$ cat config.mk
export PLATFORM = ihp-sg13g2
export DESIGN_NAME = sat_counter
export DESIGN_NICKNAME = d
export VERILOG_FILES = /design/src/rtl/counter_sequence_checker_sat_counter.sv
export SDC_FILE = /design/constraint.sdc
export NUM_CORES = 1
export LEC_CHECK = 0
export BUFFER_PORTS_ARGS = -buffer_cell sg13g2_buf_2
export CAP_MARGIN = 0
export CORE_AREA = 18 18 81 84
export CTS_BUF_LIST = sg13g2_buf_16
export CTS_CLUSTER_SIZE = 5
export DETAILED_ROUTE_END_ITERATION = 10
export DIE_AREA = 0 0 99 102
export PLACE_DENSITY = 0.37
export SKIP_LAST_GASP = 1
export SLEW_MARGIN = 10
export SYNTH_ARGS = -nofsm -noshare
export SYNTH_HDL_FRONTEND = slang
export SYNTH_SLANG_ARGS = --single-unit
$ cat constraint.sdc
create_clock -name clk -period 2.41 [get_ports clk]
set_input_delay 0.3615 -clock clk [delete_from_list [all_inputs] [get_ports clk]]
set_output_delay 0.3615 -clock clk [all_outputs]
set_load 0.01 [all_outputs]
$ cat src/rtl/counter_sequence_checker_sat_counter.sv
// Saturating up-counter with synchronous clear; clr together with inc restarts the count at one.
module sat_counter #(
  parameter int             W   = 8,
  parameter logic [W-1:0]   MAX = {W{1'b1}}
) (
  input  logic         clk,
  input  logic         rst,
  input  logic         clr,
  input  logic         inc,
  output logic [W-1:0] count
);

  logic [W-1:0] count_p1;

  function automatic logic [W-1:0] sat_inc(input logic [W-1:0] v);
    return (v >= MAX) ? v : v + W'(1);
  endfunction

  always_ff @(posedge clk) begin
    if (rst) begin
      count_p1 <= '0;
    end else if (clr) begin
      count_p1 <= inc ? W'(1) : '0;
    end else if (inc) begin
      count_p1 <= sat_inc(count_p1);
    end
  end

  assign count = count_p1;

endmodule

# Word level (Yosys, flattened, before mapping)
# Cells that the tools add are included.
dict set report totals {
  romBits 0
  memories 0
  ram_bits 0
  latch_bits 0
  output_inout_bits 8
  ff_bits 8
  elab_cells 10
  in_bits 4
}
dict set report op_classes {
  shift 0
  n_eq_ne 1
  bitwise 0
  reduce_logical 2
  mux 4
  addsub 1
  n_lt_le_gt_ge 1
  n_mul 0
  div 0
}
# cell n
set ops {}
lappend ops {{$mux 8} 3}
lappend ops {{$add 8x1->8 const B} 1}
lappend ops {{$ge 8x8->1 const B} 1}
lappend ops {{$ne 2x2->1 const B} 1}
lappend ops {{$reduce_and 2->1} 1}
lappend ops {{$reduce_bool 2->1} 1}
lappend ops {{$mux 1} 1}

# Longest topological paths before layout
# Gate-level depths: netlist of the first run.
dict set report depth {
  depth_word 4
  ltp_mapped 4
  mapped_depth_nobuf 3
}

# Worst setup path after synthesis of the first run
# No wires, ideal clock.
dict set report synth_path {
  path_kind {input to register}
  from {input port inc}
  to {register count_p1[6], in the netlist count[6]}
  setup_slack_ns 1.459
  required_ns 2.292
  n_path_buf 1
  arrival_ns 0.833
  path_stages 4
  setup_ns 0.118
  cell_sequence {and4_1 buf_8 nand3_1 mux2_1}
}
dict set report synth_between {
  elab_chain_cells 2
}
# element line_no
set synth_rtl {}
lappend synth_rtl {{from (decl)} 9} ;# input logic inc,
lappend synth_rtl {{$reduce_bool 2->1 (no source line)} --}
lappend synth_rtl {{$reduce_and 2->1 (no source line)} --}
lappend synth_rtl {{to (signal assigned)} 23} ;# count_p1 <= inc ? W'(1) : '0;
lappend synth_rtl {{to (signal assigned)} 25} ;# count_p1 <= sat_inc(count_p1);
lappend synth_rtl {{to (decl)} 13} ;# logic [W-1:0] count_p1;
# Every way passes these cells.
# A chain may end at the register's enable or synchronous reset.

# Final worst setup path of the first run
# Same ends and word-level chain as after synthesis.

==> results.py, run 1 <==
metrics = {
    "detailed_routing": {
        "route.detailed.wl_per_inst_um": 21.3,
        "vias_per_cell": 5.42,
        "drt-total-wl_um": 1470,
        "first_iter_violations": 16,
        "drtPass1Iterations": 2,
        "drc_errors": 0,
        "metal3_wirelength_um": 734,
        "ant_nets": 0,
        "wl_metal4_um": 0,
        "metal2_length_um": 732,
        "via_count": 374,
    },
    "setup_path": {
        "worst-path-max-fanout": 8,
        "cp.arrival_ps": 1030,
        "worstSetupEndpointType": "flop",
        "required_ps": 2410,
        "reg2reg_depth": 4,
        "r2r-end": "count[6]",
        "crit_chain": "buf_2 -> and4_1 -> buf_1 -> nand3_1 -> mux2_1",
        "slowest_delay_ps": 170,
        "critical_path_class": "in2reg",
        "cp-start-kind": "input port",
        "critPathSlowestCell": "and4_1",
        "regToRegStartpoint": "count[0]",
        "r2r_slack_ps": 1470,
    },
    "die": {
        "die_width_um": 99,
        "coreArea_um2": 4010,
        "dieArea_um2": 10100,
        "rows": 17,
        "die_h_um": 102,
        "taps": 0,
        "initial_utilization": 0.199,
        "io_pins": 12,
    },
    "timing": {
        "hold_viol_final": 0,
        "rsz0062_at_grt": "no",
        "worst_pin_slew_ps": 204,
        "finalSetupViolCount": 0,
        "tns_ps": 0,
        "fin_crit_sh": 0.427,
        "drv_fanout": 0,
        "slew_headroom": 0.919,
        "skew_ps": 0.360,
        "slew_viol_final": 0,
        "min_period_ps": 1030,
        "clock.fmax_mhz": 972,
    },
    "clocking": {
        "clkSinkCount": 8,
        "root_buffer": "buf_16",
        "cts_hold_buf": 0,
        "postCtsResizedCells": 0,
        "clk_latency_ps": 120,
        "cts_buffers": 3,
        "h-tree-depth": 1,
        "cts_tree": "built",
        "post-cts-setup-buffers": 0,
        "path_clk_slew_ps": 20,
        "clk_path_buf_depth": 2,
    },
    "worst_hold_path": {
        "hold_start": "count[4]",
        "min_path_type": "reg2reg",
        "hold-path-cell-count": 2,
        "worstHoldEndpoint": "count[3]",
    },
    "logic_synthesis": {
        "ys_types": 20,
        "avgSynthCellArea_um2": 16.3,
        "ys_seq_area_frac": 0.491,
        "synth_area_leaders": "dfrbpq_1, a21oi_1, and2_1, and4_1, nand2_1",
        "yosys_warnings": 1,
        "synth_ff_type": "dfrbpq_1",
        "mappedNetlistArea_um2": 798,
        "synth_top_cell_by_area": "dfrbpq_1",
        "synth.top_cell.area_share": 0.491,
        "ys_seq_elements": 8,
        "syn_inst": 49,
    },
    "flow_run": {
        "maxCapViolCount": 0,
    },
    "finish": {
        "final_nets": 75,
        "largest_reg_flops": 8,
        "final_common_cell": "buf_2",
        "layout-drive-gt1-share": 0.203,
        "area_growth_pct": 32.0,
        "final_cell_mix": "buf_2, a21oi_1, dfrbpq_1, tiehi, and2_1",
        "fill_cells": 294,
        "diodes": 0,
    },
    "run_status": {
        "status": "finished clean",
    },
    "place": {
        "hpwl_um": 1170,
        "io_buffers": 11,
        "place.gp.congestion": 0.489,
    },
    "global_route": {
        "track_usage": 0.0237,
        "grt_pass1_vias": 416,
        "grt_pass1_wl_um": 2440,
        "grt_remaining_overflow": 0,
        "grt_max_degree": 9,
        "antenna_found_initial": 0,
    },
    "power_and_ir_drop": {
        "p_total_mw": 0.420,
        "peakVddDrop_uv": 617,
        "p_per_area_nw_per_um2": 399,
        "p_leak_nw": 187,
    },
}
[power by group]
group / switching, mW / internal, mW
Clock: 0.0465 / 0.181
Sequential: 0.00133 / 0.182
Combinational: 0.00571 / 0.00401
Total: 0.0535 / 0.367
[layer usage]
metal,share of wire,up-vias,global-route usage
Metal2,0.50,164,0.0522
Metal5,0,-,0
Metal3,0.50,0,0.0431
Metal4,0,0,0
Metal1,-,210,-
[cell type report]
type	count	area, um^2	share of cell area
Sequential cell	8	392	0.372
Multi-Input combinational cell	35	345	0.327
Clock buffer	3	136	0.129
Timing Repair Buffer	12	107	0.102
Tie cell	8	58.1	0.0551
Inverter	3	16.3	0.0155
[cell families (layout without fill, tap and decap cells)]
group	count (synthesis)	in the layout	synth area share
muxes	1	1	0.0227
AOI/OAI and AO/OA	12	12	0.143
other	1	8	0.00909
DFF	8	8	0.491
and+or+nand+nor	22	22	0.266
buffers and inverters	5	18	0.0682
[how the worst max path moves through the flow]
stage / from / end
after floorplan: inc / count[6]
after global placement: inc / count[6]
after detailed placement: inc / count[6]
after CTS: inc / count[6]
after global routing: inc / count[6]
final: inc / count[6]
[synth_stat cells (all sizes together) (2+ instances only)]
cell and count:
a21oi 8, and2 5, and3 2, and4 2, buf 2, dfrbpq 8, inv 3, nand2 4
nand4 2, nor2b 2, o21ai 3
[worst max-delay path, delay by kind of cell]
| family | cells | cell delay (ps) |
|---|---|---|
| AND/OR/NAND/NOR | 2 | 290 |
| buffers and inverters | 2 | 240 |
| multiplexers | 1 | 150 |
[per-stage QoR]
stage	hold slack (ps)	worst slack [ps]	cell area, um^2	utilization	std cells
floorplan	317	1460	849	-	56
global placement	319	1270	918	0.229	66
detailed placement	314	1270	918	0.229	66
CTS	321	1400	1050	0.263	69
global route	359	1310	1050	0.263	69
finish	315	1380	1050	0.263	69
No activity file was read; power rests on OpenSTA's default activity.
==> run 2: changes to the inputs <==
- clock period: 2.41 -> 0.97 ns (I/O delays scaled with it)
==> results.py, run 2 (synthesized netlist as in run 1, its figures left out) <==
metrics = {
    "global_route": {
        "grt_use_metal3": 0.0424,
        "grt-busiest-layer": "Metal2",
        "grt_remaining_overflow": 0,
        "antenna_found_initial": 0,
        "grt_pass1_vias": 428,
        "track_usage": 0.0240,
        "grtUsagemetal4": 0,
        "grt_pass1_wl_um": 2550,
        "metal2_usage": 0.0545,
        "grt_max_degree": 8,
    },
    "die": {
        "die_h_um": 102,
        "rows": 17,
        "io_pins": 12,
        "taps": 0,
        "initial_utilization": 0.199,
        "coreArea_um2": 4010,
        "die_width_um": 99,
        "dieArea_um2": 10100,
    },
    "place": {
        "dpl_cell_area_um2": 947,
        "hpwl_um": 1240,
        "place.gp.congestion": 0.493,
        "io_buffers": 11,
    },
    "finish": {
        "design_area_um2": 1080,
        "area_growth_pct": 35.7,
        "layout-drive-gt1-share": 0.192,
        "final_cell_mix": "buf_2, a21oi_1, dfrbpq_1, tiehi",
        "final_nets": 79,
        "final_common_cell": "buf_2",
        "diodes": 0,
        "largest_reg_flops": 8,
    },
    "timing": {
        "worst_pin_slew_ps": 206,
        "fin_crit_sh": 0.869,
        "tns_ps": 0,
        "drv_fanout": 0,
        "skew_ps": 0.206,
        "finalSetupViolCount": 0,
        "rsz0062_at_grt": "no",
        "hold_viol_final": 0,
        "clock.fmax_mhz": 1190,
        "slew_headroom": 0.918,
        "slew_viol_final": 0,
        "timing.hold.ws_ps": 224,
        "min_period_ps": 843,
    },
    "power_and_ir_drop": {
        "p_leak_nw": 185,
        "p_per_area_nw_per_um2": 962,
        "peakVddDrop_uv": 6860,
    },
    "setup_path": {
        "worst-path-max-fanout": 7,
        "regToRegStartpoint": "count[1]",
        "critical_path_class": "reg2reg",
        "required_ps": 970,
        "crit_chain": "and4_1 -> nand3_1 -> mux2_1",
        "worstSetupEndpointType": "flop",
        "r2r-end": "count[6]",
        "slowest_delay_ps": 250,
        "r2r_slack_ps": 130,
        "cp-start-kind": "flop",
        "critPathSlowestCell": "and4_1",
        "cp.arrival_ps": 840,
        "reg2reg_depth": 3,
    },
    "clocking": {
        "root_buffer": "buf_16",
        "clk_path_buf_depth": 2,
        "clk_latency_ps": 120,
        "post-cts-setup-buffers": 0,
        "path_clk_slew_ps": 20,
        "postCtsResizedCells": 0,
        "h-tree-depth": 1,
        "cts_tree": "built",
        "cts_buffers": 3,
        "clkSinkCount": 8,
        "cts_hold_buf": 0,
    },
    "flow_run": {
        "maxCapViolCount": 0,
    },
    "detailed_routing": {
        "drc_errors": 0,
        "ant_nets": 0,
        "drt-total-wl_um": 1530,
        "drtPass1Iterations": 3,
        "vias_per_cell": 5.18,
        "route.detailed.wl_per_inst_um": 20.9,
        "first_iter_violations": 16,
        "via_count": 378,
    },
    "run_status": {
        "status": "finished clean",
    },
    "worst_hold_path": {
        "hold-path-cell-count": 4,
        "min_path_type": "in2reg",
        "worstHoldEndpoint": "count[0]",
        "hold_start": "rst",
    },
}
run 2: report_power, final:
group | switching, mW | internal (mW)
Sequential | 0.00139 | 0.452
Clock | 0.113 | 0.449
Combinational | 0.0157 | 0.0108
run 2: how the worst max path moves through the flow:
stage	startpoint	endpoint	slack, ps	cells after the start
2_1_floorplan	count[1]	count[6]	150	4
3_3_place_gp	inc	count[3]	120	5
3_5_place_dp	inc	count[6]	110	4
4_1_cts	count[1]	count[6]	110	3
5_1_grt	count[1]	count[6]	40	3
6_report	count[1]	count[6]	130	3
run 2: final cells by class:
cell class | count | area, um^2
Fill cell | 292 | 2930
Sequential cell | 8 | 392
Multi-Input combinational cell | 35 | 345
Clock buffer | 3 | 136
Timing Repair Buffer | 16 | 136
Tie cell | 8 | 58.1
Inverter | 3 | 16.3
run 2: per-stage QoR:
step / util / total power [mW] / setup slack [ps] / instances
floorplan: - / 0.470 / 153 / 56
global placement: 0.236 / 0.483 / 119 / 70
detailed placement: 0.236 / 0.483 / 107 / 70
CTS: 0.270 / 1.05 / 114 / 73
global route: 0.270 / 1.07 / 41.0 / 73
finish: 0.270 / 1.04 / 127 / 73
run 2: per-layer routing:
layer / vias to the layer above / wire length [um]
Metal5: - / 0
Metal4: 0 / 0
Metal3: 0 / 751
Metal2: 161 / 775
Metal1: 217 / -
run 2: worst max-delay path: cells and delay by family (launching register included):
family           cells  cell delay, ps
and+or+nand+nor      2             370
DFF                  1             210
muxes                1             150
==> run 3: changes to the inputs <==
- ABC_AREA: default -> 1
==> results.py, run 3 <==
metrics = {
    "setup_path": {
        "regToRegStartpoint": "count[0]",
        "reg2reg_depth": 7,
        "worstSetupEndpointType": "flop",
        "worstSetupEndpoint": "count[2]",
        "worstSetupStartpoint": "count[0]",
        "worst-path-max-fanout": 7,
        "required_ps": 970,
        "cp.arrival_ps": 1000,
        "r2r_slack_ps": -30,
        "critical_path_class": "reg2reg",
        "cp-start-kind": "flop",
        "r2r-end": "count[2]",
    },
    "clocking": {
        "cts_hold_buf": 0,
        "h-tree-depth": 1,
        "clkSinkCount": 8,
        "root_buffer": "buf_16",
        "cts_buffers": 3,
        "clk_path_buf_depth": 2,
        "path_clk_slew_ps": 20,
        "cts_tree": "built",
        "clk_latency_ps": 120,
    },
    "timing": {
        "slew_headroom": 0.939,
        "finalSetupViolCount": 8,
        "slew_viol_final": 0,
        "timing.hold.ws_ps": 154,
        "fin_crit_sh": 1.03,
        "rsz0062_at_grt": "yes",
        "skew_ps": 1.03,
        "tns_ps": -89.9,
        "clock.fmax_mhz": 996,
        "hold_viol_final": 0,
        "drv_fanout": 0,
        "worst_pin_slew_ps": 152,
        "min_period_ps": 1000,
        "fin_ws_ps": -33.7,
    },
    "global_route": {
        "grt_remaining_overflow": 0,
        "track_usage": 0.0258,
        "grt_max_degree": 8,
        "grt_pass1_vias": 469,
        "grt_pass1_wl_um": 2670,
        "antenna_found_initial": 0,
    },
    "run_status": {
        "status": "complete, but fails checks",
        "violations": "setup timing",
    },
    "finish": {
        "post-route-util": 0.302,
        "layout-drive-gt1-share": 0.298,
        "diodes": 0,
        "final_cell_mix": "buf_2, inv_1, buf_1, nand2_1, tiehi",
        "design_area_um2": 1210,
        "largest_reg_flops": 8,
        "final_common_cell": "buf_2",
        "area_growth_pct": 49.9,
        "stdcell_count": 94,
        "final_nets": 99,
    },
    "logic_synthesis": {
        "synth_top_cell_by_area": "dfrbpq_1",
        "synth_area_leaders": "dfrbpq_1, inv_1, nand2_1, a21oi_1, nand3_1",
        "synth_ff_type": "dfrbpq_1",
        "synthTopCellsByCount": "inv_1, nand2_1, dfrbpq_1, a21oi_1",
        "avgSynthCellArea_um2": 13.7,
        "synth-simple-area-share": 0.290,
        "mappedNetlistArea_um2": 807,
        "synth.top_cell.area_share": 0.485,
        "ys_types": 15,
        "synthMuxAreaShare": 0,
        "synth_comb_area_leader": "simple AND/OR/NAND/NOR gates",
        "synth-xor-area-share": 0,
        "yosys_warnings": 1,
        "synth_compound_area_frac": 0.135,
        "ys_seq_area_frac": 0.485,
        "syn_inst": 59,
        "synth.most_common_cell": "inv_1",
        "ys_seq_elements": 8,
    },
    "detailed_routing": {
        "drt-total-wl_um": 1660,
        "via_count": 450,
        "drc_errors": 0,
        "drtPass1Iterations": 2,
        "route.detailed.wl_per_inst_um": 17.6,
        "vias_per_cell": 4.79,
        "first_iter_violations": 28,
        "ant_nets": 0,
    },
    "power_and_ir_drop": {
        "p_seq_frac": 0.420,
        "p_comb_frac": 0.053,
        "p_leak_nw": 177,
        "swShare": 0.148,
        "intPower_mw": 0.936,
        "peakVddDrop_uv": 2700,
        "switching_power_mw": 0.163,
        "p_per_area_nw_per_um2": 908,
        "p_total_mw": 1.10,
        "pwr-share-clk": 0.528,
    },
    "place": {
        "dpl_cell_area_um2": 1050,
        "hpwl_um": 1330,
        "dp_slack_ps": -24.7,
        "io_buffers": 11,
        "dp.cells": 88,
        "place.gp.congestion": 0.463,
    },
    "die": {
        "taps": 0,
        "die_width_um": 99,
        "coreArea_um2": 4010,
        "die_h_um": 102,
        "initial_utilization": 0.201,
        "rows": 17,
        "dieArea_um2": 10100,
        "io_pins": 12,
    },
    "flow_run": {
        "maxCapViolCount": 0,
    },
    "worst_hold_path": {
        "min_path_type": "in2reg",
    },
}
-- run 3: cell count changes after synthesis, sizes merged, moves of 4 or more --
cell / before / now
inv: 3 / 12
nand2: 4 / 12
and2: 5 / 0
nand3: 1 / 5
-- run 3: worst min-delay path by stage --
stage,endpoint,startpoint,cells past startpoint
4_1_cts,count[0],rst,2
2_1_floorplan,count[0],rst,1
3_5_place_dp,count[0],rst,2
3_3_place_gp,count[0],rst,2
5_1_grt,count[0],rst,2
6_report,count[0],rst,2
-- run 3: area by class of cell --
| class | instances | area [um^2] |
|---|---|---|
| Fill cell | 299 | 2800 |
| Sequential cell | 8 | 397 |
| Multi-Input combinational cell | 38 | 347 |
| Timing Repair Buffer | 24 | 200 |
| Clock buffer | 3 | 136 |
| Inverter | 12 | 67.1 |
| Tie cell | 8 | 58.1 |
| Clock inverter | 1 | 5.44 |
-- run 3: logic make-up (layout without fill, tap and decap cells) --
family | Yosys count | in the layout
buffers and inverters | 12 | 40
other | 1 | 8
AND/OR/NAND/NOR | 26 | 26
flip-flops | 8 | 8
AO/OA/AOI/OAI | 12 | 12
-- run 3: what timing repair did --
| item | 4_1_cts | 5_1_grt |
|---|---|---|
| setup buffers | 1 | 1 |
| setup endpoints to repair | 8 | 8 |
| hold endpoints to repair | 0 | 0 |
| resized for setup | 1 | 2 |
| pin swaps | 1 | 3 |
-- run 3: metal layers --
metal,GRT usage,vias up,wire length (um)
Metal2,0.0663,191,899
Metal3,0.0394,2,752
Metal4,0,0,4
Metal5,0,-,0
Metal1,-,257,-
-- run 3: power by group through the flow --
stage / clock network (mW) / registers, mW / logic (mW)
global placement: 0 / 0.464 / 0.0572
global route: 0.614 / 0.462 / 0.0656
floorplan: 0 / 0.468 / 0.0290
CTS: 0.595 / 0.461 / 0.0577
finish: 0.580 / 0.461 / 0.0577
detailed placement: 0 / 0.465 / 0.0563
-- run 3: critical path, cell delays in order, from the launching register on --
cell,delay (ps)
dfrbpq_2,180
nand3_1,120
nor3_2,130
nand4_1,120
nand2_2,70
nand2_2,120
nand2_2,50
nor2b_2,100
